## config.mk

```make
export PLATFORM = ihp-sg13g2
export DESIGN_NAME = ntt_bitrev_loader_flat
export DESIGN_NICKNAME = d
export VERILOG_FILES = /design/src/rtl/ntt_bitrev_loader_if.sv /design/src/rtl/ntt_bitrev_loader.sv /design/src/flat_wrapper.sv
export SDC_FILE = /design/constraint.sdc
export NUM_CORES = 1
export LEC_CHECK = 0
export BUFFER_PORTS_ARGS = -buffer_cell sg13g2_buf_2
export CAP_MARGIN = 20
export CORE_MARGIN = 22
export CORE_UTILIZATION = 40
export DETAILED_ROUTE_END_ITERATION = 6
export GPL_TIMING_DRIVEN = 1
export PLACE_DENSITY = 0.71
export SYNTH_ARGS = -nofsm -noshare
export SYNTH_HDL_FRONTEND = slang
export SYNTH_SLANG_ARGS = --single-unit
export TNS_END_PERCENT = 20
```

## constraint.sdc

```tcl
create_clock -name clk -period 1 [get_ports clk]
set_input_delay 0.05 -clock clk [delete_from_list [all_inputs] [get_ports clk]]
set_output_delay 0.05 -clock clk [all_outputs]
set_load 0.01 [all_outputs]
```

## src/rtl/ntt_bitrev_loader_if.sv

```systemverilog
// Stream-in / pair-out bundle between the NTT bit-reversal loader and its neighbours.
// The slave modport is the loader; the master modport is the feeding/consuming side.
interface ntt_bitrev_loader_if #(
    parameter int RING_SIZE  = 16,
    parameter int DATA_WIDTH = 16
);
    localparam int LOG_N = $clog2(RING_SIZE);

    logic                  in_valid;
    logic                  in_ready;
    logic [DATA_WIDTH-1:0] in_data;
    logic                  out_valid;
    logic [DATA_WIDTH-1:0] out_a;
    logic [DATA_WIDTH-1:0] out_b;
    logic [LOG_N-2:0]      out_idx;
    logic                  ntt_start;
    logic                  ntt_done;

    modport master (
        output in_valid, in_data, ntt_done,
        input  in_ready, out_valid, out_a, out_b, out_idx, ntt_start
    );

    modport slave (
        input  in_valid, in_data, ntt_done,
        output in_ready, out_valid, out_a, out_b, out_idx, ntt_start
    );
endinterface

```

## src/rtl/ntt_bitrev_loader.sv

```systemverilog
// Loads a polynomial in natural order, replays it as bit-reversed coefficient pairs.
// Optional macro NTT_BITREV_LOADER_PINGPONG_EN adds a second bank so loading overlaps the transform.
module ntt_bitrev_loader #(
    parameter int RING_SIZE  = 16,
    parameter int DATA_WIDTH = 16
) (
    input  logic               clk,
    input  logic               reset,
    ntt_bitrev_loader_if.slave bus
);
    localparam int LOG_N = $clog2(RING_SIZE);
    localparam int HALF  = RING_SIZE / 2;
`ifdef NTT_BITREV_LOADER_PINGPONG_EN
    localparam int AW = LOG_N + 1;
`else
    localparam int AW = LOG_N;
`endif

    typedef enum logic [1:0] {ST_LOAD, ST_DRAIN, ST_BUSY} state_t;

    state_t                r_state;
    logic [DATA_WIDTH-1:0] r_buf [2**AW];
    logic [LOG_N-1:0]      r_wcnt;
    logic [LOG_N-2:0]      r_rcnt;
    logic                  r_out_valid;
    logic [DATA_WIDTH-1:0] r_out_a;
    logic [DATA_WIDTH-1:0] r_out_b;
    logic [LOG_N-2:0]      r_out_idx;
    logic                  r_ntt_start;

    logic                  w_in_ready;
    logic                  w_hs;
    logic                  w_last_wr;
    logic [LOG_N-1:0]      w_idx_a;
    logic [LOG_N-1:0]      w_idx_b;
    logic [AW-1:0]         w_wr_addr;
    logic [AW-1:0]         w_rd_a;
    logic [AW-1:0]         w_rd_b;

    function automatic logic [LOG_N-1:0] bitrev(input logic [LOG_N-1:0] v);
        logic [LOG_N-1:0] r;
        for (int i = 0; i < LOG_N; i++) begin
            r[i] = v[LOG_N-1-i];
        end
        return r;
    endfunction

    assign w_hs      = bus.in_valid & w_in_ready;
    assign w_last_wr = (r_wcnt == LOG_N'(RING_SIZE - 1));
    assign w_idx_a   = bitrev({r_rcnt, 1'b0});
    assign w_idx_b   = bitrev({r_rcnt, 1'b1});

`ifdef NTT_BITREV_LOADER_PINGPONG_EN
    logic       r_load_bank;
    logic       r_drain_bank;
    logic [1:0] r_full;
    logic       w_pending;

    assign w_in_ready = ~r_full[r_load_bank];
    assign w_wr_addr  = {r_load_bank, r_wcnt};
    assign w_rd_a     = {r_drain_bank, w_idx_a};
    assign w_rd_b     = {r_drain_bank, w_idx_b};
    // A load finishing on the very ntt_done edge still counts as pending.
    assign w_pending  = r_full[~r_drain_bank] | (w_hs & w_last_wr);
`else
    assign w_in_ready = (r_state == ST_LOAD);
    assign w_wr_addr  = r_wcnt;
    assign w_rd_a     = w_idx_a;
    assign w_rd_b     = w_idx_b;
`endif

    // Storage is deliberately left out of reset.
    always_ff @(posedge clk) begin
        if (w_hs) begin
            r_buf[w_wr_addr] <= bus.in_data;
        end
    end

    always_ff @(posedge clk or posedge reset) begin
        if (reset) begin
            r_state     <= ST_LOAD;
            r_wcnt      <= '0;
            r_rcnt      <= '0;
            r_out_valid <= 1'b0;
            r_out_a     <= '0;
            r_out_b     <= '0;
            r_out_idx   <= '0;
            r_ntt_start <= 1'b0;
`ifdef NTT_BITREV_LOADER_PINGPONG_EN
            r_load_bank  <= 1'b0;
            r_drain_bank <= 1'b0;
            r_full       <= '0;
`endif
        end else begin
            // RING_SIZE is a power of two, so the write counter wraps on its own.
            if (w_hs) begin
                r_wcnt <= r_wcnt + 1'b1;
            end
`ifdef NTT_BITREV_LOADER_PINGPONG_EN
            if (w_hs && w_last_wr) begin
                r_full[r_load_bank] <= 1'b1;
                r_load_bank         <= ~r_load_bank;
            end
`endif
            case (r_state)
                ST_LOAD: begin
                    r_rcnt <= '0;
                    if (w_hs && w_last_wr) begin
                        r_state <= ST_DRAIN;
`ifdef NTT_BITREV_LOADER_PINGPONG_EN
                        r_drain_bank <= r_load_bank;
`endif
                    end
                end
                ST_DRAIN: begin
                    r_out_valid <= 1'b1;
                    r_out_a     <= r_buf[w_rd_a];
                    r_out_b     <= r_buf[w_rd_b];
                    r_out_idx   <= r_rcnt;
                    r_ntt_start <= 1'b1;
                    r_rcnt      <= r_rcnt + 1'b1;
                    if (r_rcnt == (LOG_N-1)'(HALF - 1)) begin
                        r_state <= ST_BUSY;
                    end
                end
                ST_BUSY: begin
                    r_out_valid <= 1'b0;
                    if (bus.ntt_done) begin
                        r_ntt_start <= 1'b0;
`ifdef NTT_BITREV_LOADER_PINGPONG_EN
                        r_full[r_drain_bank] <= 1'b0;
                        if (w_pending) begin
                            r_state      <= ST_DRAIN;
                            r_drain_bank <= ~r_drain_bank;
                            r_rcnt       <= '0;
                        end else begin
                            r_state <= ST_LOAD;
                        end
`else
                        r_state <= ST_LOAD;
`endif
                    end
                end
                default: r_state <= ST_LOAD;
            endcase
        end
    end

    assign bus.in_ready  = w_in_ready;
    assign bus.out_valid = r_out_valid;
    assign bus.out_a     = r_out_a;
    assign bus.out_b     = r_out_b;
    assign bus.out_idx   = r_out_idx;
    assign bus.ntt_start = r_ntt_start;
endmodule
```

## src/flat_wrapper.sv

```systemverilog
// flat-port wrapper written by rule: the top's interface ports become plain ports
module ntt_bitrev_loader_flat 
#(
    parameter int RING_SIZE  = 16,
    parameter int DATA_WIDTH = 16
)
  (clk, reset, bus_in_valid, bus_in_data, bus_ntt_done, bus_in_ready, bus_out_valid, bus_out_a, bus_out_b, bus_out_idx, bus_ntt_start);
  ntt_bitrev_loader_if #(.RING_SIZE(RING_SIZE), .DATA_WIDTH(DATA_WIDTH)) bus_i ();
  input  logic clk;
  input  logic reset;
  input wire logic [$bits(bus_i.in_valid)-1:0] bus_in_valid;
  input wire logic [$bits(bus_i.in_data)-1:0] bus_in_data;
  input wire logic [$bits(bus_i.ntt_done)-1:0] bus_ntt_done;
  output wire logic [$bits(bus_i.in_ready)-1:0] bus_in_ready;
  output wire logic [$bits(bus_i.out_valid)-1:0] bus_out_valid;
  output wire logic [$bits(bus_i.out_a)-1:0] bus_out_a;
  output wire logic [$bits(bus_i.out_b)-1:0] bus_out_b;
  output wire logic [$bits(bus_i.out_idx)-1:0] bus_out_idx;
  output wire logic [$bits(bus_i.ntt_start)-1:0] bus_ntt_start;
  assign bus_i.in_valid = bus_in_valid;
  assign bus_i.in_data = bus_in_data;
  assign bus_i.ntt_done = bus_ntt_done;
  assign bus_in_ready = bus_i.in_ready;
  assign bus_out_valid = bus_i.out_valid;
  assign bus_out_a = bus_i.out_a;
  assign bus_out_b = bus_i.out_b;
  assign bus_out_idx = bus_i.out_idx;
  assign bus_ntt_start = bus_i.ntt_start;
  ntt_bitrev_loader #(.RING_SIZE(RING_SIZE), .DATA_WIDTH(DATA_WIDTH)) u_core (.clk(clk), .reset(reset), .bus(bus_i));
endmodule
```

**After elaboration in Yosys (flattened, before gate mapping)**

Memories as Yosys holds them, arrays and structs flattened. A register that Yosys moved wholly into a read port is not among the register bits.
Index checks and enable logic that the tools add are counted.

- Logic and storage cells: 33
- Register bits after elaboration: 14
- Memories kept: 1
- Memory bits (writable): 256

Memory list:

| name | words | width | rd ports | clocked after memory_dff | wr ports | RTL line | text |
|---|---|---|---|---|---|---|---|
| u_core.r_buf | 16 | 16 | 2 | 2 | 1 | ntt_bitrev_loader.sv:22 | `logic [DATA_WIDTH-1:0] r_buf [2**AW];` |

- Multiplexer cells: 10
- Equality and inequality tests: 7
- Reductions and logical operators: 6
- Bitwise gates (word level): 1
- Add/sub/neg operators: 2

Operators by type and width:

| operator | number |
|---|---|
| $mux 2 | 3 |
| $pmux 2 s3 | 1 |
| $pmux 3 s2 | 1 |
| $add 4x1->4 const B | 1 |
| $eq 4x4->1 const B | 1 |
| $ne 2x2->1 const B | 2 |
| $pmux 1 s2 | 2 |
| $reduce_bool 2->1 | 2 |
| $add 3x1->3 const B | 1 |
| $eq 3x3->1 const B | 1 |
| $mux 1 | 3 |
| $reduce_and 3->1 | 1 |
| $eq 2x1->1 const B | 1 |
| $eq 2x2->1 const B | 1 |
| $logic_not 2->1 | 1 |
| $ne 2x1->1 const B | 1 |
| $reduce_and 2->1 | 1 |
| $and 1x1->1 | 1 |
| $logic_and 1x1->1 | 1 |

**Depth between registers and ports, before layout**

- Word-level depth: 5
- Gate-level depth with buffers: 7
- Mapped depth without buffers: 3

**Worst setup path before layout**

OpenSTA, ideal clock, no wires.

- Kind: flip-flop to flip-flop
- Start: register u_core.r_state[0]
- End: memory u_core.r_buf[9][10]
- Stages on the path, launching flop included: 8
- Arrival: 0.993 ns
- Path slack: -0.115 ns
- Path through: dfrbpq_1 -> buf_16 -> nand2b_2 -> buf_8 -> nor4_2 -> buf_8 -> buf_16 -> mux2_1

- Longest elaborated chain between the ends: 4

RTL lines:

| element | RTL line | text |
|---|---|---|
| start: declaration | ntt_bitrev_loader.sv:21 | `state_t r_state;` |
| start signal: assignment | ntt_bitrev_loader.sv:81 | `r_state <= ST_LOAD;` |
| start signal: assignment | ntt_bitrev_loader.sv:109 | `r_state <= ST_DRAIN;` |
| start signal: assignment | ntt_bitrev_loader.sv:123 | `r_state <= ST_BUSY;` |
| $logic_not 2->1 | ntt_bitrev_loader.sv:66 | `assign w_in_ready = (r_state == ST_LOAD);` |
| $and 1x1->1 | ntt_bitrev_loader.sv:48 | `assign w_hs = bus.in_valid & w_in_ready;` |
| $mux 1 | ntt_bitrev_loader.sv:74 | `if (w_hs) begin` |
| $mux 1 (implied by the code) | ntt_bitrev_loader.sv:75 | `r_buf[w_wr_addr] <= bus.in_data;` |
| end: declaration | ntt_bitrev_loader.sv:22 |  |

No other way between the ends.

**Worst setup path after layout**

- Start: register u_core.r_wcnt[0]
- End: memory u_core.r_buf[12][14]

RTL lines:

| element | RTL line | text |
|---|---|---|
| start: declaration | ntt_bitrev_loader.sv:23 | `logic [LOG_N-1:0] r_wcnt;` |
| start signal: assignment | ntt_bitrev_loader.sv:97 | `r_wcnt <= r_wcnt + 1'b1;` |

No word-level cell before the write port.

==> run_results.csv <==
group,metric,value,unit
outcome,outcome,"finished with violations",
outcome,violations,"setup timing",
floorplanning,die_area,88900,sq um
placed_design,gp_congestion,0.495,
sta,fin_crit,1.14,ns
sta,finClkSkew,0.00815,ns
sta,period_share,1.14,
routing,drtIter0Drc,273,
floorplanning,start_util,0.402,
sta,final-setup-viol-count,280,
grt,antenna_found_initial,0,
finish,fin_cells,1379,
finish,fill_cells,3369,
grt,grt_pass1_wl,67100,um
sta,maxClockFrequency,876,MHz
hold_path,hold_path.class,"primary input to async pin",
power,p_leak,2.29,uW
finish,multi_input_area,9470,sq um
synthesis,synth_common_cells,"mux2_1, dfrbpq_1, buf_1",
sta,rsz0062_at_grt,"yes",
routing,routed-via-count,8028,
floorplanning,rows,67,
synthesis,yosysSeqAreaShare,0.573,
sta,timing.slew.headroom,0.886,
routing,routedWlPerCell,32.2,um
placed_design,place_area,29200,sq um
routing,drc_errors,0,
placed_design,io_buffers,57,
synthesis,synthCells,922,
finish,layout.nets,1398,
power,p_int,39500,uW
synthesis,synth_area_leaders,"dfrbpq_1, mux2_1, mux4_1",
routing,routed_via_density,5.82,
sta,fin_ws,-0.142,ns
synthesis,yosysMostFrequentCell,"mux2_1",
synthesis,avgSynthCellArea,28.0,sq um
floorplanning,die_width,298,um
synthesis,yosysTopAreaCellShare,0.573,
power,p_seq_frac,0.528,
worst_setup_path,critPathLaunchType,"flip-flop",
clock_tree,clkTransAtPathRegs,0.02,ns
finish,postLayoutCellArea,32100,sq um
grt,grt.overflow.total,0,
worst_setup_path,crit_type,"flip-flop to flip-flop",
power,clkPwrFrac,0.201,
floorplanning,die-height,298,um
power,switching_power,9920,uW
sta,worstMarginPinSlew,0.286,ns
finish,final_util,0.500,
floorplanning,ios,58,
worst_setup_path,rrSetupSlack,-0.14,ns
synthesis,ys_warn_count,1,
synthesis,synth_ff_type,"dfrbpq_1",
finish,final-seq-area,14800,sq um
clock_tree,htreeDepth,3,
grt,grt_pass1_vias,9031,
floorplanning,core_region_area,64300,sq um
placed_design,hpwlAfterDp,32100,um
finish,drive_gt1_frac,0.197,
sta,drv_fanout,0,
power,power,49400,uW
worst_setup_path,crit_path_max_fanout,8,
worst_setup_path,reg2reg_depth,6,
clock_tree,cts_num_sinks,302,
synthesis,syn-cell-area,25800,sq um
clock_tree,clock_latency,0.31,ns
worst_setup_path,r2r_end,"u_core.r_buf[12][14]$_DFFE_PP_",
placed_design,dp.cells,1295,
power,switching_share,0.201,
grt,grt_util_all_layers,0.0655,
worst_setup_path,r2r-start,"u_core.r_wcnt[0]$_DFFE_PP0P_",
clock_tree,clockBufferDepth,3,
synthesis,synth_top_area_cell,"dfrbpq_1",
sta,slew_viol_final,0,
synthesis,ys_types,30,
worst_setup_path,critPathCaptureType,"flip-flop",
routing,firstDrtPassIters,4,
sta,hold_ws,0.0592,ns
finish,antenna_cells,0,
clock_tree,numCtsBuffers,47,
power,pwr-share-comb,0.271,
run,drv_cap,0,
sta,hold_viol,0,
worst_setup_path,crit_required,1.18,ns
grt,grt_max_degree,9,
worst_setup_path,arrival,1.33,ns
floorplanning,taps,0,
routing,ant_nets,0,
clock_tree,cts_tree,"built",
clock_tree,cts_root_buf,"buf_8",
power,ir_drop,12.2,mV
finish,area_growth,24.4,%
synthesis,ys_ff_latch,302,
power,cellPowerDensity,1540,nW/um^2
routing,routed_wl,44500,um
-- layout make-up --
type                       count  area share
clock buffer                  49      0.0631
clock inverter                 1    0.000226
inverter                      10     0.00169
multi-input combinational    508       0.295
sequential                   302       0.461
tie                          256      0.0578
timing repair buffer         253       0.122
-- critical path: stages (launching register included) --
cell and delay, ns:
dfrbpq_2 0.19, or2_2 0.17, buf_8 0.10, nor4_2 0.15
buf_4 0.16, buf_16 0.09, mux2_1 0.16
-- worst max-delay path by stage --
| stage | from | endpoint |
|---|---|---|
| floorplan | u_core.r_state[0]$_DFFE_PP0P_ | u_core.r_buf[9][10]$_DFFE_PP_ |
| global placement | u_core.r_wcnt[0]$_DFFE_PP0P_ | u_core.r_buf[2][13]$_DFFE_PP_ |
| detailed placement | u_core.r_state[0]$_DFFE_PP0P_ | u_core.r_buf[13][12]$_DFFE_PP_ |
| CTS | u_core.r_state[0]$_DFFE_PP0P_ | u_core.r_buf[13][14]$_DFFE_PP_ |
| global route | u_core.r_wcnt[0]$_DFFE_PP0P_ | u_core.r_buf[12][13]$_DFFE_PP_ |
| finish | u_core.r_wcnt[0]$_DFFE_PP0P_ | u_core.r_buf[12][14]$_DFFE_PP_ |
-- state kept, by name (all words and copies together), names as in the netlist --
name                  flops
u_core.bus.out_b         16
u_core.bus.out_a         16
u_core.r_buf            256
u_core.r_wcnt             4
u_core.bus.out_idx        3
u_core.bus.out_valid      1
u_core.r_rcnt             3
u_core.bus.ntt_start      1
u_core.r_state            2
-- per-stage QoR --
step / setup WS (ns) / setup TNS (ns)
final: -0.142 / -23.95
after global routing: -0.210 / -38.77
after CTS: -0.138 / -22.30
after detailed placement: -0.217 / -34.40
after global placement: -0.217 / -31.95
after floorplan: -0.106 / -13.20
-- power groups by stage --
| stage | logic (uW) | clock network [uW] | registers, uW |
|---|---|---|---|
| after floorplan | 9490 | 0 | 25600 |
| final | 13400 | 9930 | 26100 |
| after detailed placement | 12700 | 0 | 26200 |
| after global routing | 14400 | 10400 | 26500 |
| after CTS | 13100 | 10000 | 26100 |
| after global placement | 12600 | 0 | 26100 |
-- cell usage in the layout (no fill, tap or decap) --
| cell type | synthesis | routed |
|---|---|---|
| a21o_1 | 3 | 3 |
| a21oi_1 | 3 | 3 |
| a221oi_1 | 4 | 4 |
| a22oi_1 | 5 | 5 |
| and2_1 | 1 | 1 |
| buf_1 | 39 | 55 |
| buf_16 | 4 | 57 |
| buf_2 | 8 | 91 |
| buf_4 | 21 | 15 |
| buf_8 | 29 | 75 |
| dfrbpq_1 | 302 | 295 |
| dfrbpq_2 | 0 | 7 |
| dlygate4sd3_1 | 0 | 9 |
| inv_1 | 10 | 10 |
| inv_2 | 0 | 1 |
| mux2_1 | 408 | 408 |
| mux4_1 | 32 | 32 |
| nand2_1 | 7 | 7 |
| nand2_2 | 1 | 1 |
| nand2b_1 | 2 | 1 |
| nand2b_2 | 3 | 4 |
| nand3_1 | 1 | 1 |
| nand3b_1 | 1 | 1 |
| nor2_1 | 8 | 7 |
| nor2_2 | 0 | 1 |
| nor2b_1 | 2 | 1 |
| nor2b_2 | 0 | 1 |
| nor3_1 | 2 | 2 |
| nor3_2 | 8 | 8 |
| nor4_2 | 8 | 8 |
| o21ai_1 | 2 | 2 |
| or2_1 | 3 | 1 |
| or2_2 | 0 | 2 |
| tiehi | 1 | 256 |
| xnor2_1 | 1 | 1 |
| xor2_1 | 3 | 3 |
-- cell families after synthesis --
family	share of synthesized area
mux	0.334
flops	0.573
buf+inv	0.0612
simple gates	0.0225
compound gates	0.00758
xor+xnor	0.00225
other cells	0.000281
-- what timing repair did --
item | CTS | global route
endpoints found under the setup margin | 290 | 295
hold buffers | 9 | 0
resized for setup | 50 | 32
pin swaps | 12 | 13
setup buffers | 14 | 12
endpoints found under the hold margin | 29 | 0
-- routing by layer --
| layer | GRT usage | vias to the layer above | wire length, um |
|---|---|---|---|
| Metal4 | 0.000339 | 0 | 526 |
| Metal1 | - | 4248 | - |
| Metal5 | 0 | - | 0 |
| Metal3 | 0.103 | 53 | 19200 |
| Metal2 | 0.164 | 3727 | 24800 |
Power figures use the tool's default switching activity.
